[config.mk]
export PLATFORM = ihp-sg13g2
export DESIGN_NAME = mnist_infer_ctrl
export DESIGN_NICKNAME = d
export VERILOG_FILES = /design/src/rtl/mnist_pkg.sv /design/src/rtl/mnist_infer_ctrl_score_argmax.sv /design/src/rtl/mnist_infer_ctrl.sv
export SDC_FILE = /design/constraint.sdc
export NUM_CORES = 1
export LEC_CHECK = 0
export BUFFER_PORTS_ARGS = -buffer_cell sg13g2_buf_2
export CAP_MARGIN = 15
export CORE_UTILIZATION = 35
export CTS_BUF_LIST = sg13g2_buf_4 sg13g2_buf_8
export CTS_CLUSTER_DIAMETER = 60
export DETAILED_ROUTE_END_ITERATION = 16
export GPL_ROUTABILITY_DRIVEN = 0
export MAX_ROUTING_LAYER = Metal4
export PLACE_DENSITY = 0.54
export SETUP_SLACK_MARGIN = 0.3
export SKIP_LAST_GASP = 1
export SLEW_MARGIN = 20
export SYNTH_ARGS = -nofsm -noshare
export SYNTH_HDL_FRONTEND = slang
export SYNTH_SLANG_ARGS = --single-unit
[constraint.sdc]
create_clock -name clk -period 1.4 [get_ports clk]
set_input_delay 0.28 -clock clk [delete_from_list [all_inputs] [get_ports clk]]
set_output_delay 0.28 -clock clk [all_outputs]
set_load 0.05 [all_outputs]
[src/rtl/mnist_pkg.sv]
// Shared types and constants for the MNIST inference sequencer and its argmax helper.
// Pure declarations; no logic, no latency.
package mnist_pkg;

    localparam int NUM_CLASSES = 10;
    localparam int DIGIT_W     = 4;
    localparam int SCORE_W_DEF = 12;

    typedef enum logic [2:0] {
        IDLE,
        ARM,
        LOAD,
        REQ,
        GAP,
        DONE,
        ERR
    } state_t;

endpackage

[src/rtl/mnist_infer_ctrl_score_argmax.sv]
// Running signed argmax over class scores; result visible the cycle after load_en.
// No backpressure: every load_en cycle is consumed.
module score_argmax
    import mnist_pkg::*;
#(
    parameter int SCORE_W = SCORE_W_DEF,
    parameter int IDX_W   = DIGIT_W
) (
    input  logic                      clk,
    input  logic                      reset_n,
    input  logic                      clear,
    input  logic                      load_en,
    input  logic                      first,
    input  logic [IDX_W-1:0]          idx,
    input  logic signed [SCORE_W-1:0] score,
    output logic [IDX_W-1:0]          best_idx
);

    logic signed [SCORE_W-1:0] best_score_q, best_score_d;
    logic [IDX_W-1:0]          best_idx_q, best_idx_d;

    // Strict greater-than keeps the lower index on ties.
    always_comb begin
        best_score_d = best_score_q;
        best_idx_d   = best_idx_q;
        if (clear) begin
            best_score_d = '0;
            best_idx_d   = '0;
        end else if (load_en && (first || (score > best_score_q))) begin
            best_score_d = score;
            best_idx_d   = idx;
        end
    end

    always_ff @(posedge clk or negedge reset_n) begin
        if (!reset_n) begin
            best_score_q <= '0;
            best_idx_q   <= '0;
        end else begin
            best_score_q <= best_score_d;
            best_idx_q   <= best_idx_d;
        end
    end

    assign best_idx = best_idx_q;

endmodule

[src/rtl/mnist_infer_ctrl.sv]
// Inference sequencer: restart reader, wait for image, score NUM_CLASSES classes, report argmax.
// All outputs registered; scorer stalls via late class_ack, each wait phase bounded by TIMEOUT.
module mnist_infer_ctrl #(
    parameter int SCORE_W     = mnist_pkg::SCORE_W_DEF,
    parameter int NUM_CLASSES = mnist_pkg::NUM_CLASSES,
    parameter int TIMEOUT     = 64
) (
    input  logic                              clk,
    input  logic                              reset_n,
    input  logic                              start,
    output logic                              rd_reset_n,
    input  logic                              image_ready,
    output logic                              class_req,
    output logic [mnist_pkg::DIGIT_W-1:0]     class_idx,
    input  logic                              class_ack,
    input  logic signed [SCORE_W-1:0]         class_score,
    output logic [mnist_pkg::DIGIT_W-1:0]     digit,
    output logic                              digit_valid,
    output logic                              busy,
    output logic                              error
);
    import mnist_pkg::*;

    localparam int                 CNT_W    = $clog2(TIMEOUT);
    localparam logic [CNT_W-1:0]   TMO_LAST = CNT_W'(TIMEOUT - 1);
    localparam logic [DIGIT_W-1:0] LAST_IDX = DIGIT_W'(NUM_CLASSES - 1);

    state_t               state_q, state_d;
    logic [CNT_W-1:0]     cnt_q, cnt_d, cnt_step;
    logic [DIGIT_W-1:0]   class_idx_q, class_idx_d;
    logic [DIGIT_W-1:0]   digit_q, digit_d;
    logic [DIGIT_W-1:0]   best_idx;
    logic                 rd_reset_n_q, rd_reset_n_d;
    logic                 class_req_q, class_req_d;
    logic                 digit_valid_q, digit_valid_d;
    logic                 busy_q, busy_d;
    logic                 error_q, error_d;
    logic                 argmax_clear, argmax_load, timed_out;

    assign cnt_step  = (cnt_q == '1) ? cnt_q : cnt_q + CNT_W'(1);
    assign timed_out = (cnt_q == TMO_LAST);

    // Outputs are computed from the next state so they register alongside it.
    always_comb begin
        state_d       = state_q;
        cnt_d         = cnt_q;
        class_idx_d   = class_idx_q;
        digit_d       = digit_q;
        error_d       = error_q;
        rd_reset_n_d  = 1'b1;
        digit_valid_d = 1'b0;
        argmax_clear  = 1'b0;
        argmax_load   = 1'b0;

        case (state_q)
            IDLE: begin
                if (start) begin
                    state_d      = ARM;
                    error_d      = 1'b0;
                    class_idx_d  = '0;
                    argmax_clear = 1'b1;
                    rd_reset_n_d = 1'b0;
                end
            end
            ARM: begin
                cnt_d   = '0;
                state_d = LOAD;
            end
            LOAD: begin
                if (image_ready) begin
                    cnt_d   = '0;
                    state_d = REQ;
                end else if (timed_out) begin
                    error_d = 1'b1;
                    state_d = ERR;
                end else begin
                    cnt_d = cnt_step;
                end
            end
            REQ: begin
                if (class_ack) begin
                    argmax_load = 1'b1;
                    if (class_idx_q == LAST_IDX) begin
                        state_d = DONE;
                    end else begin
                        class_idx_d = class_idx_q + DIGIT_W'(1);
                        state_d     = GAP;
                    end
                end else if (timed_out) begin
                    error_d = 1'b1;
                    state_d = ERR;
                end else begin
                    cnt_d = cnt_step;
                end
            end
            GAP: begin
                cnt_d   = '0;
                state_d = REQ;
            end
            DONE: begin
                digit_d       = best_idx;
                digit_valid_d = 1'b1;
                state_d       = IDLE;
            end
            ERR: begin
                state_d = IDLE;
            end
            default: begin
                state_d = IDLE;
            end
        endcase

        class_req_d = (state_d == REQ);
        busy_d      = (state_d != IDLE);
    end

    always_ff @(posedge clk or negedge reset_n) begin
        if (!reset_n) begin
            state_q       <= IDLE;
            cnt_q         <= '0;
            class_idx_q   <= '0;
            digit_q       <= '0;
            rd_reset_n_q  <= 1'b1;
            class_req_q   <= 1'b0;
            digit_valid_q <= 1'b0;
            busy_q        <= 1'b0;
            error_q       <= 1'b0;
        end else begin
            state_q       <= state_d;
            cnt_q         <= cnt_d;
            class_idx_q   <= class_idx_d;
            digit_q       <= digit_d;
            rd_reset_n_q  <= rd_reset_n_d;
            class_req_q   <= class_req_d;
            digit_valid_q <= digit_valid_d;
            busy_q        <= busy_d;
            error_q       <= error_d;
        end
    end

    score_argmax #(
        .SCORE_W (SCORE_W),
        .IDX_W   (DIGIT_W)
    ) u_argmax (
        .clk      (clk),
        .reset_n  (reset_n),
        .clear    (argmax_clear),
        .load_en  (argmax_load),
        .first    (class_idx_q == '0),
        .idx      (class_idx_q),
        .score    (class_score),
        .best_idx (best_idx)
    );

    assign rd_reset_n  = rd_reset_n_q;
    assign class_req   = class_req_q;
    assign class_idx   = class_idx_q;
    assign digit       = digit_q;
    assign digit_valid = digit_valid_q;
    assign busy        = busy_q;
    assign error       = error_q;

endmodule

Word-level counts from Yosys, hierarchy flattened

Index checks and enable logic that the tools add are counted.

Add/subtract/negate cells: 2
Magnitude comparators: 1
Eq/ne operators: 13
Mux-type cells: 30
Reduce and logical (&&, ||, !) cells: 13

Operator list:

| operator            | number |
|---|---|
| $mux 12             | 2 |
| $mux 4              | 5 |
| $mux 6              | 3 |
| $pmux 6 s3          | 1 |
| $pmux 3 s5          | 1 |
| $gt 12x12->1        | 1 |
| $mux 1              | 12 |
| $mux 3              | 4 |
| $ne 2x2->1 const B  | 5 |
| $eq 3x2->1 const B  | 3 |
| $reduce_bool 3->1   | 3 |
| $pmux 4 s2          | 1 |
| $reduce_and 4->1    | 2 |
| $add 6x1->6 const B | 1 |
| $eq 3x3->1 const B  | 2 |
| $eq 6x6->1 const B  | 1 |
| $add 4x1->4 const B | 1 |
| $eq 4x4->1 const B  | 1 |
| $logic_not 4->1     | 1 |
| $reduce_bool 2->1   | 2 |
| $eq 3x1->1 const B  | 1 |
| $logic_not 3->1     | 1 |
| $pmux 1 s3          | 1 |
| $reduce_and 2->1    | 1 |
| other kinds (3)     | 3 |

Flip-flop bits (word level): 38
Input port bits: 17
Output and inout port bits: 13
Word-level logic and storage cells: 70

Longest topological paths before layout

Gate-level depths: netlist of the first run.

Depth in word-level cells: 5
Gate-level depth with buffers: 8
Gate-level depth less buffers: 7

Modules after synthesis

From an unflattened synthesis of the first run, not the netlist that was laid out.

Cells, all modules: 233
Area, all modules: 3937.1 µm²

By module, submodules not included:

| module           | times used | cells an instance | area an instance (µm²) | seq. area each (µm²) |
|---|---|---|---|---|
| score_argmax     | 1          | 123               | 1990.3                 | 783.8 |
| mnist_infer_ctrl | 1          | 110               | 1946.7                 | 1077.8 |

Worst setup path before layout of the first run

No wires, ideal clock.

Kind: in2reg
From: input port class_score[3]
To: register u_argmax.best_score_q[1]
Setup time: 0.122 ns
Data arrival time: 1.326 ns
Required time: 1.278 ns
Setup slack: -0.047 ns
Stages on the path: 8
Path buffers: 1
Cells stage by stage: xor2_1 -> nor3_2 -> nand3b_1 -> a221oi_1 -> o21ai_1 -> a21oi_2 -> buf_8 -> mux2_1

Word-level cells in the longest chain between the ends: 4

Ends and longest elaborated chain:

| what                        | line                                | source |
|---|---|---|
| start, declared             | mnist_infer_ctrl.sv:16              | `input logic signed [SCORE_W-1:0] class_score,` |
| $gt 12x12->1                | mnist_infer_ctrl_score_argmax.sv:29 | `end else if (load_en && (first \|\| (score > best_score_q))) begin` |
| $logic_or 1x1->1            | mnist_infer_ctrl_score_argmax.sv:29 |  |
| $logic_and 1x1->1           | mnist_infer_ctrl_score_argmax.sv:29 |  |
| $reduce_bool 2->1 (no line) | --                                  |  |
| end signal, assigned        | mnist_infer_ctrl_score_argmax.sv:40 | `best_score_q <= best_score_d;` |
| end, declared               | mnist_infer_ctrl_score_argmax.sv:19 | `logic signed [SCORE_W-1:0] best_score_q, best_score_d;` |

Every way passes these cells.
A chain may end at the register's enable or synchronous reset.

Final worst setup path of the first run

From: register u_argmax.best_score_q[4]
To: register u_argmax.best_score_q[11]

Word-level cells in the longest chain between the ends: 4

Ends and longest elaborated chain:

| what                        | line |
|---|---|
| $gt 12x12->1                | mnist_infer_ctrl_score_argmax.sv:29 |
| $logic_or 1x1->1            | mnist_infer_ctrl_score_argmax.sv:29 |
| $logic_and 1x1->1           | mnist_infer_ctrl_score_argmax.sv:29 |
| $reduce_bool 2->1 (no line) | -- |

Every way passes these cells.

==> summary by stage, run 1 <==
Run status
The flow ran to the end, and the final reports show no timing, DRC or antenna violations.

Synth
The netlist uses 31 different library cells. Counting every net in the synthesized netlist gives 229. After synthesis the cells add up to 0.00365 mm2. After synthesis, the mean cell area works out to 17.2 um2. The most used flip-flop cell after synthesis is dfrbpq_1. The number of synthesized register bits is 38. The post-synthesis instance total is 212. For this run, the number of Yosys warnings is 1. The post-synthesis sequential area ratio is 51.1%.

Global routing
The number of antenna violations at the first check in global routing is 0. Entering global routing, the biggest net connects 9 pins. After global routing the overflow that remains totals 0.

Across every metal layer, demand over resource in global routing totals 7.04%. For this run, global-route usage on Metal3 was measured as 8.01%. The layer flagged by global routing as most heavily used is Metal2.

The via count of the first global-routing pass is 1,834. The global-route track usage on Metal4 is 0%. The first global-routing pass estimated 10,600 um of wire.

The Metal2 track demand over resource is between 10% and 20%.

Die
The chip width is ~140 um. The height of the die is 137 um. The floorplan has 26 rows. For this floorplan the total number of well-tap instances is 0.

Once the floorplan was initialized, standard cells occupied around 36% of the core. The number of top-level design ports is 30. The area of the core is 0.0100 mm2. The die area is 0.0188 mm2.

STA
The maximum clock skew at final layout is 4.06 ps. The smallest clock period supported by the final layout is computed as approximately 1400 ps. Adding up every negative setup slack in the final design gives 0 ps.

The maximum clock frequency is 732 MHz. The number of hold-slack violations in the final timing report is 0. The count of final max-slew check failures is 0.

Setup violations remaining at the end of the flow were counted as 0. The max-fanout violation count is 0. The measured slew at the worst slew-check pin is 245 ps.

Setup repair after global routing could not meet its margin everywhere. The final critical-path share of the clock period is 97.6%. The worst slew slack as a fraction of its limit is 90.2%.

Drt
For this block, the initial DRC count from the detailed router was 108. The wire length per cell is 21.7 um. The total vias in the final route is between 1,500 and 2,000.

After detailed routing, the number of vias per cell comes to approximately 5.7. The number of optimization iterations in the first detailed-route pass is 4. The number of remaining DRC errors is 0.

The routed wire length is approximately 6600 um. Once detail routing completed, the nets flagged for antenna violations numbered 0.

Worst setup path
The critical path goes through xor2_1, nor3_2, nand3b_1, a221oi_1, o21ai_1, a21oi_2, buf_8, mux2_2. The worst setup path is launched from a register. The maximum fanout count along the critical path is 5. Among cell families on the critical path, the largest total delay comes from compound AO/OA/AOI/OAI gates. Data on the critical path is required at its endpoint by 1510 ps. The worst reg2reg path depth is 8. The critical path in this run is classified as reg -> reg.

The end point of the critical path is u_argmax.best_score_q[11]. The logic depth of the worst setup path including buffers is 8. The setup slack of the worst register-to-register path is 30 ps. On the critical path, the stage with the largest delay is an instance of dfrbpq_2. In this design, the stage delay of the slowest critical-path cell is ~190 ps. Tracing the worst setup path back leads to its startpoint at u_argmax.best_score_q[4].

The capture point of the worst reg-to-reg path is u_argmax.best_score_q[11]. The start of the worst register-to-register path is u_argmax.best_score_q[4]. At the worst endpoint, the arrival time is 1480 ps. The worst setup path is captured at a register. The number of buffers and inverters on the critical path is 1.

Cells and area
In the final design database the tool counted 321 nets. Cells with a size suffix above 1 make up 23.4% of the layout. From synthesis to final layout, the design area changed by 24.4%. Counting the fill cells in the layout gives 629. The repair_antennas step left the layout with diodes totalling 0.

CTS
The clock passes through at most 2 buffers. The count of clock tree sinks is 38. In this run, CTS created clock tree buffers numbering 9. The CTS tree is done.

After clock tree synthesis, the flow added hold-fix buffers numbering 0. The clock tree root buffer cell is buf_4. The H-tree was split into 3 levels. Clock-pin slew was measured on the worst setup and hold paths at 40 ps. The later pin in the worst-skew pair is clocked with a latency of ~220 ps.

Hold path
The tightest min-delay check is of the in -> reg type. The number of cells on the worst hold path is 2.

Placement
The count of input and output buffers is 29. The half-perimeter wire length after detailed placement is 5000 um.

Power and ir drop
The completed layout was analyzed and its total power is 4.19 mW. For this design the ratio of total power to cell area is just over 900 mW/mm2. In this run the static leakage power is 360 nW. IR analysis of the VDD net gives a maximum drop of between 10,000 and 15,000 uV.

Run
The number of violations of the max-capacitance limit is 0.
layout make-up:
class	instances	area (um2)	area share, %
inverter	17	92.5	2.04
timing repair buffer	86	753	16.6
multi-input combinational	152	1680	37.0
clock buffer	9	131	2.88
clock inverter	2	10.9	0.240
sequential	38	1870	41.2
worst min path at each step:
stage                               from                   endpoint  slack [ps]
detailed placement  u_argmax.best_idx[3]       u_argmax.best_idx[3]         290
global route             class_score[11]  u_argmax.best_score_q[11]         250
CTS                      class_score[11]  u_argmax.best_score_q[11]         260
global placement    u_argmax.best_idx[1]       u_argmax.best_idx[1]         290
finish                   class_score[11]  u_argmax.best_score_q[11]         270
floorplan                       cnt_q[2]                   cnt_q[2]         270
synth_stat cells (2+ instances only):
cell type / n / area, um2
and4_1: 2 / 29.0
o21ai_1: 18 / 163
or3_2: 2 / 29.0
or2_2: 2 / 21.8
a21oi_1: 10 / 90.7
a221oi_1: 4 / 58.1
a22oi_1: 7 / 75.9
buf_1: 4 / 29.0
a21o_1: 3 / 38.1
nand4_1: 2 / 21.8
mux2_1: 10 / 181
nor2_1: 13 / 94.3
nand3b_1: 2 / 25.4
dfrbpq_1: 38 / 1860
mux2_2: 6 / 120
nor3_1: 4 / 36.3
nand3_1: 9 / 81.6
or2_1: 2 / 18.1
and2_1: 11 / 99.8
nand2b_1: 9 / 81.6
inv_1: 17 / 92.5
xor2_1: 3 / 43.5
xnor2_1: 7 / 102
nand2_1: 18 / 131
nor2b_1: 3 / 27.2
flip-flops by register name, indices dropped and copies added, names as in the netlist:
| signal | flops |
|---|---|
| u_argmax.best_score_q | 12 |
| digit_valid | 1 |
| class_req | 1 |
| error | 1 |
| digit | 4 |
| state_q | 3 |
| class_idx | 4 |
| busy | 1 |
| u_argmax.best_idx | 4 |
| rd_reset_n | 1 |
| cnt_q | 6 |
logic make-up (layout without fill, tap and decap cells):
logic type	Yosys count	after routing	synth area share, %
compound gates	43	43	12.1
xor+xnor	10	10	3.98
buf+inv	22	114	3.98
flops	38	38	51.1
mux	16	16	8.26
simple gates	83	83	20.6
per-layer routing:
metal   vias to the layer above  wire length (um)
Metal1                      944                 -
Metal2                      759              3650
Metal3                       18              2880
Metal4                        0                74
Metal5                        -                 0
worst register-to-register path, stage delays in order, from the launching register on:
cell and delay, ps:
dfrbpq_2 190, xor2_1 100, nor3_2 110, nand3b_1 100
a221oi_1 150, o21ai_1 110, a21oi_2 170, buf_8 130
mux2_2 170
power by group:
part           internal [mW]  total [mW]  switching (mW)
clock network          0.239       0.479           0.239
registers               2.02        2.19           0.174
logic                  0.704        1.52           0.816
repair_timing:
item	in CTS	in global routing
setup buffers	6	11
setup endpoints to repair	18	28
resized for setup	4	11
pin swaps	9	14
per-stage QoR:
step / utilization [%] / instances / hold WS (ps) / cell area [um2] / worst slack, ps
after floorplan: - / 212 / 266 / 3660 / -47.3
after global placement: 41.9 / 276 / 286 / 4190 / -83.5
after detailed placement: 41.9 / 276 / 287 / 4190 / -151
after CTS: 44.0 / 293 / 259 / 4400 / 23.9
after global routing: 45.3 / 304 / 246 / 4530 / -86.0
final: 45.3 / 304 / 270 / 4530 / 33.6
layout by cell type (no fill, tap or decap):
cell / netlist / final
a21o_1: 3 / 3
a21oi_1: 10 / 8
a21oi_2: 1 / 3
a221oi_1: 4 / 4
a22oi_1: 7 / 7
and2_1: 11 / 11
and3_1: 1 / 1
and4_1: 2 / 2
buf_1: 4 / 50
buf_2: 0 / 31
buf_4: 0 / 10
buf_8: 1 / 4
dfrbpq_1: 38 / 34
dfrbpq_2: 0 / 4
inv_1: 17 / 19
mux2_1: 10 / 10
mux2_2: 6 / 6
nand2_1: 18 / 17
nand2_2: 1 / 2
nand2b_1: 9 / 9
nand2b_2: 1 / 1
nand3_1: 9 / 9
nand3b_1: 2 / 2
nand4_1: 2 / 2
nor2_1: 13 / 11
nor2_2: 0 / 2
nor2b_1: 3 / 2
nor2b_2: 0 / 1
nor3_1: 4 / 2
nor3_2: 1 / 3
o21ai_1: 18 / 18
or2_1: 2 / 2
or2_2: 2 / 2
or3_2: 2 / 2
xnor2_1: 7 / 7
xor2_1: 3 / 3
Note: power is estimated with default switching activity, not from simulation.
==> run 2, diff against run 1 <==
--- a/config.mk
+++ b/config.mk
@@ -7,13 +7,13 @@
 export LEC_CHECK = 0
 export BUFFER_PORTS_ARGS = -buffer_cell sg13g2_buf_2
 export CAP_MARGIN = 15
-export CORE_UTILIZATION = 35
+export CORE_UTILIZATION = 52
 export CTS_BUF_LIST = sg13g2_buf_4 sg13g2_buf_8
 export CTS_CLUSTER_DIAMETER = 60
 export DETAILED_ROUTE_END_ITERATION = 16
 export GPL_ROUTABILITY_DRIVEN = 0
 export MAX_ROUTING_LAYER = Metal4
-export PLACE_DENSITY = 0.54
+export PLACE_DENSITY = 0.76
 export SETUP_SLACK_MARGIN = 0.3
 export SKIP_LAST_GASP = 1
 export SLEW_MARGIN = 20
==> run 2 against run 1 <==
  * Utilization increased by 22 points
  * Sequential cell count unchanged
  * Largest power group unchanged
  * Clock skew increased by 4.7 ps
  * Die area decreased by 25%
  * Non-clock buffer count decreased by 12
  * Worst setup slack improved by 42 ps
  * Sequential power about the same
  * Via count decreased by 2.0%
==> summary by stage, run 2 (synthesis gave the netlist of run 1 again) <==
Run status
The run finished with clean final reports.

Drt
After detailed routing, the average wire length per cell comes to 21.6 um. The total vias in the final route is 1,686. The detail route stage leaves a number of antenna-violating nets equal to 0. The first-iteration detailed-routing DRC count is 68.

For this block, the routed nets add up to 6310 um of wire. The number of optimization iterations in the first detailed-route pass is 4. Dividing the detail-routed via count by the number of cells gives 5.77.

The number of remaining DRC errors is 0.

Die
The number of top-level design ports is 30. The flow inserted 0 tap cells. The core region is about 0.0066 mm2.

The height of the die is 119 um. From left edge to right edge, the die measures 119 um. For this configuration, the core starts out at a cell density of 55.3%. The floorplan step defined a die boundary enclosing 0.0141 mm2. The initialized floorplan defines 21 standard-cell rows.

Worst setup path
The setup path with the least slack is of type reg -> reg. The type of destination of the critical path is a register. The highest-delay cell along the critical path is dfrbpq_2. The worst stage delay on the critical path is 200 ps. The capture point of the worst reg-to-reg path is u_argmax.best_score_q[6]. The maximum fanout count along the critical path is 7. For the worst setup path, the data arrival time is ~1400 ps. STA puts the critical path data required time at 1510 ps.

The signal on the critical path passes through xor2_1, nor3_2, nand3b_1, a221oi_1, o21ai_1, a21oi_2, buf_8, mux2_2. The largest delay contributor family on the critical path is compound AO/OA/AOI/OAI gates. The startpoint type of the worst setup path is a register.

Across all register-to-register paths, the minimum setup slack is 80 ps. In this run the critical register-to-register path is launched from u_argmax.best_score_q[3]. The worst reg2reg path depth is 8.

The count of buffering cells on the critical path with inverters included is 1.

Power and ir drop
Of the total power, combinational logic draws ~36%. Summed over all cells, the static leakage comes to 160 nW. The maximum vdd ir drop is 6990 uV.

In this run the power density over the cells is 940 mW/mm2. The net switching power figure is 1.22 mW. The internal power of the cells is 2.96 mW. Net switching is 29.2% of the power. The share of power burned in the clock network is approximately an eighth. The sequential group share of total power is 52.7%.

STA
The final critical-path share of the clock period is approximately 95%. Setup slack closes at 75.7 ps. The max-fanout violation count was 0. The number of hold-slack violations in the final timing report is 0. Measured against its own limit, the worst slew margin works out to 90.3%. Subtracting the final worst setup slack from the clock period gives 1320 ps. At the pin with the least slew margin, the transition time is 244 ps.

Setup repair after global routing could not meet its margin everywhere. Setup violations remaining at the end of the flow were counted as 0. The count of final max-slew check failures came to 0.

For the final database, setup skew stands at 8.72 ps. The maximum clock frequency is 755 MHz.

Placement
In this run the tool buffered the top-level ports with 29 buffer cells. OpenSTA, run right after detailed placement, puts the worst setup slack at -104 ps. The half-perimeter wire length after detailed placement is 4730 um. Counting tap cells, the placed design contains a total of 261 instances.

Global routing
The via count of the first global-routing pass is 1,754. The number of antenna violations at the first check in global routing is 0. Global routing used 9.20% of the available tracks across all layers. The largest net degree at the start of global routing is 9.

Summed over all layers, the global routing overflow is 0. The first global-routing pass estimated 10,100 um of wire.

Cells and area
The register containing the most flip-flops in the final layout is u_argmax.best_score_q. The number of nets in the layout is 309. The antenna diode count is 0.

The area growth from synthesis to layout is 22.1%. The post-route netlist has 26.7% of its cells at a drive strength greater than 1. The non-filler instance count after layout is 292. The register with the most flip-flops in the layout has 12 of them. The commonest non-fill, non-tap cell in the layout is buf_1. The largest registers in the layout are u_argmax.best_score_q: 12 flops, cnt_q: 6 flops. In the layout the commonest cells are 38 x buf_1, 32 x buf_2, 27 x dfrbpq_1.

CTS
The maximum clock insertion buffer count is 2. Clock-pin slew was measured on the worst setup and hold paths at roughly 40 ps. The number of buffers created by CTS is 9. The clock latency reported for the late side of the worst-skew pair is 230 ps. The clock tree root buffer cell is buf_4. The CTS tree is done. The maximum level of the CTS H-tree is 3. The count of clock tree sinks is 38.

Hold path
The destination of the worst hold path is u_argmax.best_score_q[5]. The worst hold path was traced through 2 stages. The tightest min-delay check is of the in -> reg type. In this run the most critical hold path is launched from class_score[5].

Run
Across the run, the number of max-cap violations was 0.
## run 2: changes by cell type in the layout (fill, tap and decap cells not counted), moves of 2 or more
cell,delta
nor2_2,-2
dfrbpq_1,-7
nor2_1,+2
dfrbpq_2,+7
buf_1,-12
## run 2: through the flow
step	power, mW	hold slack (ps)	TNS, ps	area, um2	util [%]
3_3_place_gp	3.48	284	-863	4080	61.9
6_report	4.18	264	0	4450	67.5
3_5_place_dp	3.52	285	-1300	4080	61.9
2_1_floorplan	3.14	266	-284	3660	-
5_1_grt	4.43	245	-187	4450	67.5
4_1_cts	4.09	254	0	4340	65.9
## run 2: how the worst max path moves through the flow
stage,startpoint,endpoint,slack (ps),depth (start not counted)
6_report,u_argmax.best_score_q[3],u_argmax.best_score_q[6],80,8
5_1_grt,u_argmax.best_score_q[3],u_argmax.best_score_q[10],-20,8
4_1_cts,u_argmax.best_score_q[3],u_argmax.best_score_q[10],80,8
3_5_place_dp,class_score[3],u_argmax.best_score_q[8],-100,9
3_3_place_gp,class_score[3],u_argmax.best_score_q[7],-70,9
2_1_floorplan,class_score[3],u_argmax.best_score_q[1],-50,8
## run 2: cell type report
type | instances | area (um2)
Clock buffer | 9 | 131
Clock inverter | 2 | 10.9
Fill cell | 337 | 2140
Inverter | 17 | 94.3
Multi-Input combinational cell | 152 | 1670
Sequential cell | 38 | 1880
Timing Repair Buffer | 74 | 660
## run 2: what timing repair did
item / CTS / global route
hold buffers: 0 / 0
resized for setup: 12 / 11
pin swaps: 11 / 12
endpoints found under the setup margin: 24 / 25
setup buffers: 10 / 10
## run 2: metal layers
metal	global-route usage [%]	wire [um]	up-vias
Metal1	-	-	919
Metal3	10.4	2830	33
Metal5	-	0	-
Metal2	16.8	3350	734
Metal4	0	133	0
## run 2: power groups by stage
stage | Combinational [mW] | Sequential [mW] | Clock, mW
after detailed placement | 1.31 | 2.21 | 0
after global routing | 1.64 | 2.24 | 0.550
final | 1.49 | 2.20 | 0.490
after CTS | 1.39 | 2.20 | 0.500
after floorplan | 0.806 | 2.34 | 0
after global placement | 1.28 | 2.20 | 0
==> run 3, diff against run 2 <==
--- a/config.mk
+++ b/config.mk
@@ -6,14 +6,15 @@
 export NUM_CORES = 1
 export LEC_CHECK = 0
 export BUFFER_PORTS_ARGS = -buffer_cell sg13g2_buf_2
-export CAP_MARGIN = 15
-export CORE_UTILIZATION = 52
+export CELL_PAD_IN_SITES_DETAIL_PLACEMENT = 1
+export CELL_PAD_IN_SITES_GLOBAL_PLACEMENT = 2
+export CORE_UTILIZATION = 36
 export CTS_BUF_LIST = sg13g2_buf_4 sg13g2_buf_8
 export CTS_CLUSTER_DIAMETER = 60
 export DETAILED_ROUTE_END_ITERATION = 16
 export GPL_ROUTABILITY_DRIVEN = 0
 export MAX_ROUTING_LAYER = Metal4
-export PLACE_DENSITY = 0.76
+export PLACE_DENSITY = 0.78
 export SETUP_SLACK_MARGIN = 0.3
 export SKIP_LAST_GASP = 1
 export SLEW_MARGIN = 20
==> run 3 against run 2 <==
  * Hold slack worse by 8.4 ps
  * Worst setup slack worse by 22 ps
  * Non-clock buffer count down 6
  * Clock skew down 3.9 ps
  * Highest routed layer unchanged
  * Register-to-register slack worse by 20 ps
  * Critical path depth unchanged
  * Clock power about the same
  * Power down 1.4%
  * Sequential cell count unchanged
  * First-iteration DRC count unchanged
  * Sequential power about the same
==> summary by stage, run 3 (synthesis gave the netlist of run 1 again) <==
CTS
The count of clock tree sinks is 38. The CTS tree is done. The number of hold buffers added after cts is 0. The cell sitting at the root of the clock tree is a buf_4. The clock-pin slew on the worst setup and hold paths is 40 ps.

The clock latency reported for the late side of the worst-skew pair is about 230 ps. The maximum level of the CTS H-tree is 3. The number of buffers created by CTS is 9.

The maximum clock insertion buffer count is 2.

STA
Based on the critical path, the design can be clocked at up to 743 MHz. For the finished layout, the period the worst path requires is 1350 ps. The number of hold-slack violations in the final timing report came to 0.

The count of final max-slew check failures came to 0. The accumulated negative setup slack is 0 ps. The setup-violating endpoint count in the final report is 0. Across all setup checks in the final design, the least slack found is 53.9 ps.

The final critical-path share of the clock period is 96.2%. The max-fanout violation count is 0. For the pin with the worst max-slew slack, the measured transition is 236 ps.

The maximum clock skew at final layout is 4.84 ps. The worst slew slack as a fraction of its limit is 90.6%. Setup repair after global routing could not meet its margin everywhere.

Die
Tap insertion was completed with 0 tapcells. The height of the die is 136 um. The chip width is 136 um. 30 I/O pins were placed. The die area is 0.0184 mm2. For this configuration, the core starts out at a cell density of 37.0%. The total area inside the core boundary comes to 0.00986 mm2. The floorplan has 26 rows.

Run
The number of violations of the max-capacitance limit is 0.

Worst setup path
The kind of critical path is reg -> reg. Of all nets on the critical path, the largest fanout is 7. The worst setup path is captured at a register. The worst stage delay on the critical path is 200 ps. The critical path goes through xor2_1, nor3_2, nand3b_1, a221oi_1, o21ai_1, a21oi_2, buf_8, mux2_2.

STA puts the critical path data required time at 1520 ps. The startpoint type of the worst setup path is a register. Among all stages on the critical path, the largest delay is contributed by dfrbpq_2.

The critical path arrival is 1460 ps.

Cells and area
From synthesis to final layout, the design area changed by 20.7%. The number of nets in the layout is 303. 0 antenna diodes ended up in the layout. Summing all non-filler instances in the final layout gives an area of between 0.004 and 0.005 mm2. The top cell types in the final layout, fill and taps aside, are 34 x buf_2, 33 x dfrbpq_1, 30 x buf_1. The non-filler instance count after layout is approximately 290. u_argmax.best_score_q holds more flip-flops than any other register. Leaving out fill and tap cells, the most frequent cell in the layout is buf_2. The register with the most flip-flops in the layout has 12 of them.

Of the cells placed in the final design, the portion with a size suffix greater than 1 is about a quarter. In the final layout, the registers with the most flip-flops are u_argmax.best_score_q: 12 flops, cnt_q: 6 flops.

Drt
Summed over all nets, wire length on Metal3 after detailed routing comes to 2910 um. The first detailed-routing pass took 4 iterations. Summed over all layers, the routed wires come to 6730 um. The antenna violation net count after detailed routing is 0. The first-iteration detailed-routing DRC count is 68. For this run, design rule violations remaining after detail routing come to 0. Dividing the detail-routed wire length by the instance count gives 23.5 um. The total vias in the final route is 1,644. Detailed routing placed a total of 57 um of wire on Metal4.

After detailed routing, the number of vias per cell comes to 5.75. For this block, wires on Metal2 add up to 3760 um.

Global routing
The via count of the first global-routing pass was 1,812. The overall routing resource usage is 7.51%. Entering global routing, the biggest net connects 9 pins. The remaining global-route overflow is 0. The first global-routing pass estimated ~11,000 um of wire.

The number of antenna violations at the first check in global routing is 0.

Placement
Prior to clock tree synthesis, the placed netlist has a worst setup slack of -153 ps. In this run the tool buffered the top-level ports with 29 buffer cells. The placed standard-cell area is 0.00413 mm2. The half-perimeter wire length after detailed placement is 5300 um. In this run, placement finished with an instance count of approximately 270.

Power and ir drop
Overall power consumption after layout is estimated at around 4.1 mW. The worst-case IR drop observed on VDD is roughly 6800 uV. In this run the power density over the cells is 938 mW/mm2. In this run the static leakage power is 338 nW.

Run status
The run finished with clean final reports.

Hold path
The path class of the lowest-slack min-delay path is in -> async.
## run 3: per-layer routing
layer	share of wire (%)	vias up	GRT usage (%)
Metal4	0.85	0	0
Metal3	43	15	8.42
Metal2	56	727	13.8
Metal1	-	902	-
Metal5	0	-	-
## run 3: timing repair
action	CTS	global route
pin swaps	8	10
endpoints found under the hold margin	0	0
resized for setup	7	9
endpoints found under the setup margin	22	27
setup buffers	6	4
## run 3: area by class of cell
type | count | area (um2)
clock buffer | 9 | 131
clock inverter | 2 | 10.9
fill | 683 | 5460
inverter | 17 | 92.5
multi-input combinational | 152 | 1680
sequential | 38 | 1870
timing repair buffer | 68 | 611
## run 3: final timing paths
path / slack (ps) / cells after the start / end / startpoint
setup / recovery: 50 / 8 / u_argmax.best_score_q[8] / u_argmax.best_score_q[3]
hold / removal: 260 / 1 / u_argmax.best_idx[0] / reset_n
setup reg to reg: 50 / 8 / u_argmax.best_score_q[8] / u_argmax.best_score_q[3]
hold reg to reg: 300 / 2 / u_argmax.best_idx[1] / u_argmax.best_idx[1]
max in group asynchronous: 770 / 3 / class_idx[1] / reset_n
min in group clk: 260 / 2 / u_argmax.best_score_q[11] / class_score[11]
## run 3: report_power, final
part           internal, mW  switching, mW
Sequential             2.02          0.196
Combinational         0.643          0.779
Clock                 0.240          0.250
## run 3: metrics by stage
stage	hold WS [ps]	utilization, %
global route	234	44.6
detailed placement	288	41.9
floorplan	266	-
CTS	250	44.0
finish	255	44.6
global placement	288	41.9
## run 3: critical path: cells and delay by family (launching register included)
kind / cells / cell delay [ps]
xor+xnor: 1 / 100
compound gates: 3 / 380
buf+inv: 1 / 120
mux: 1 / 180
simple gates: 2 / 250
flops: 1 / 200
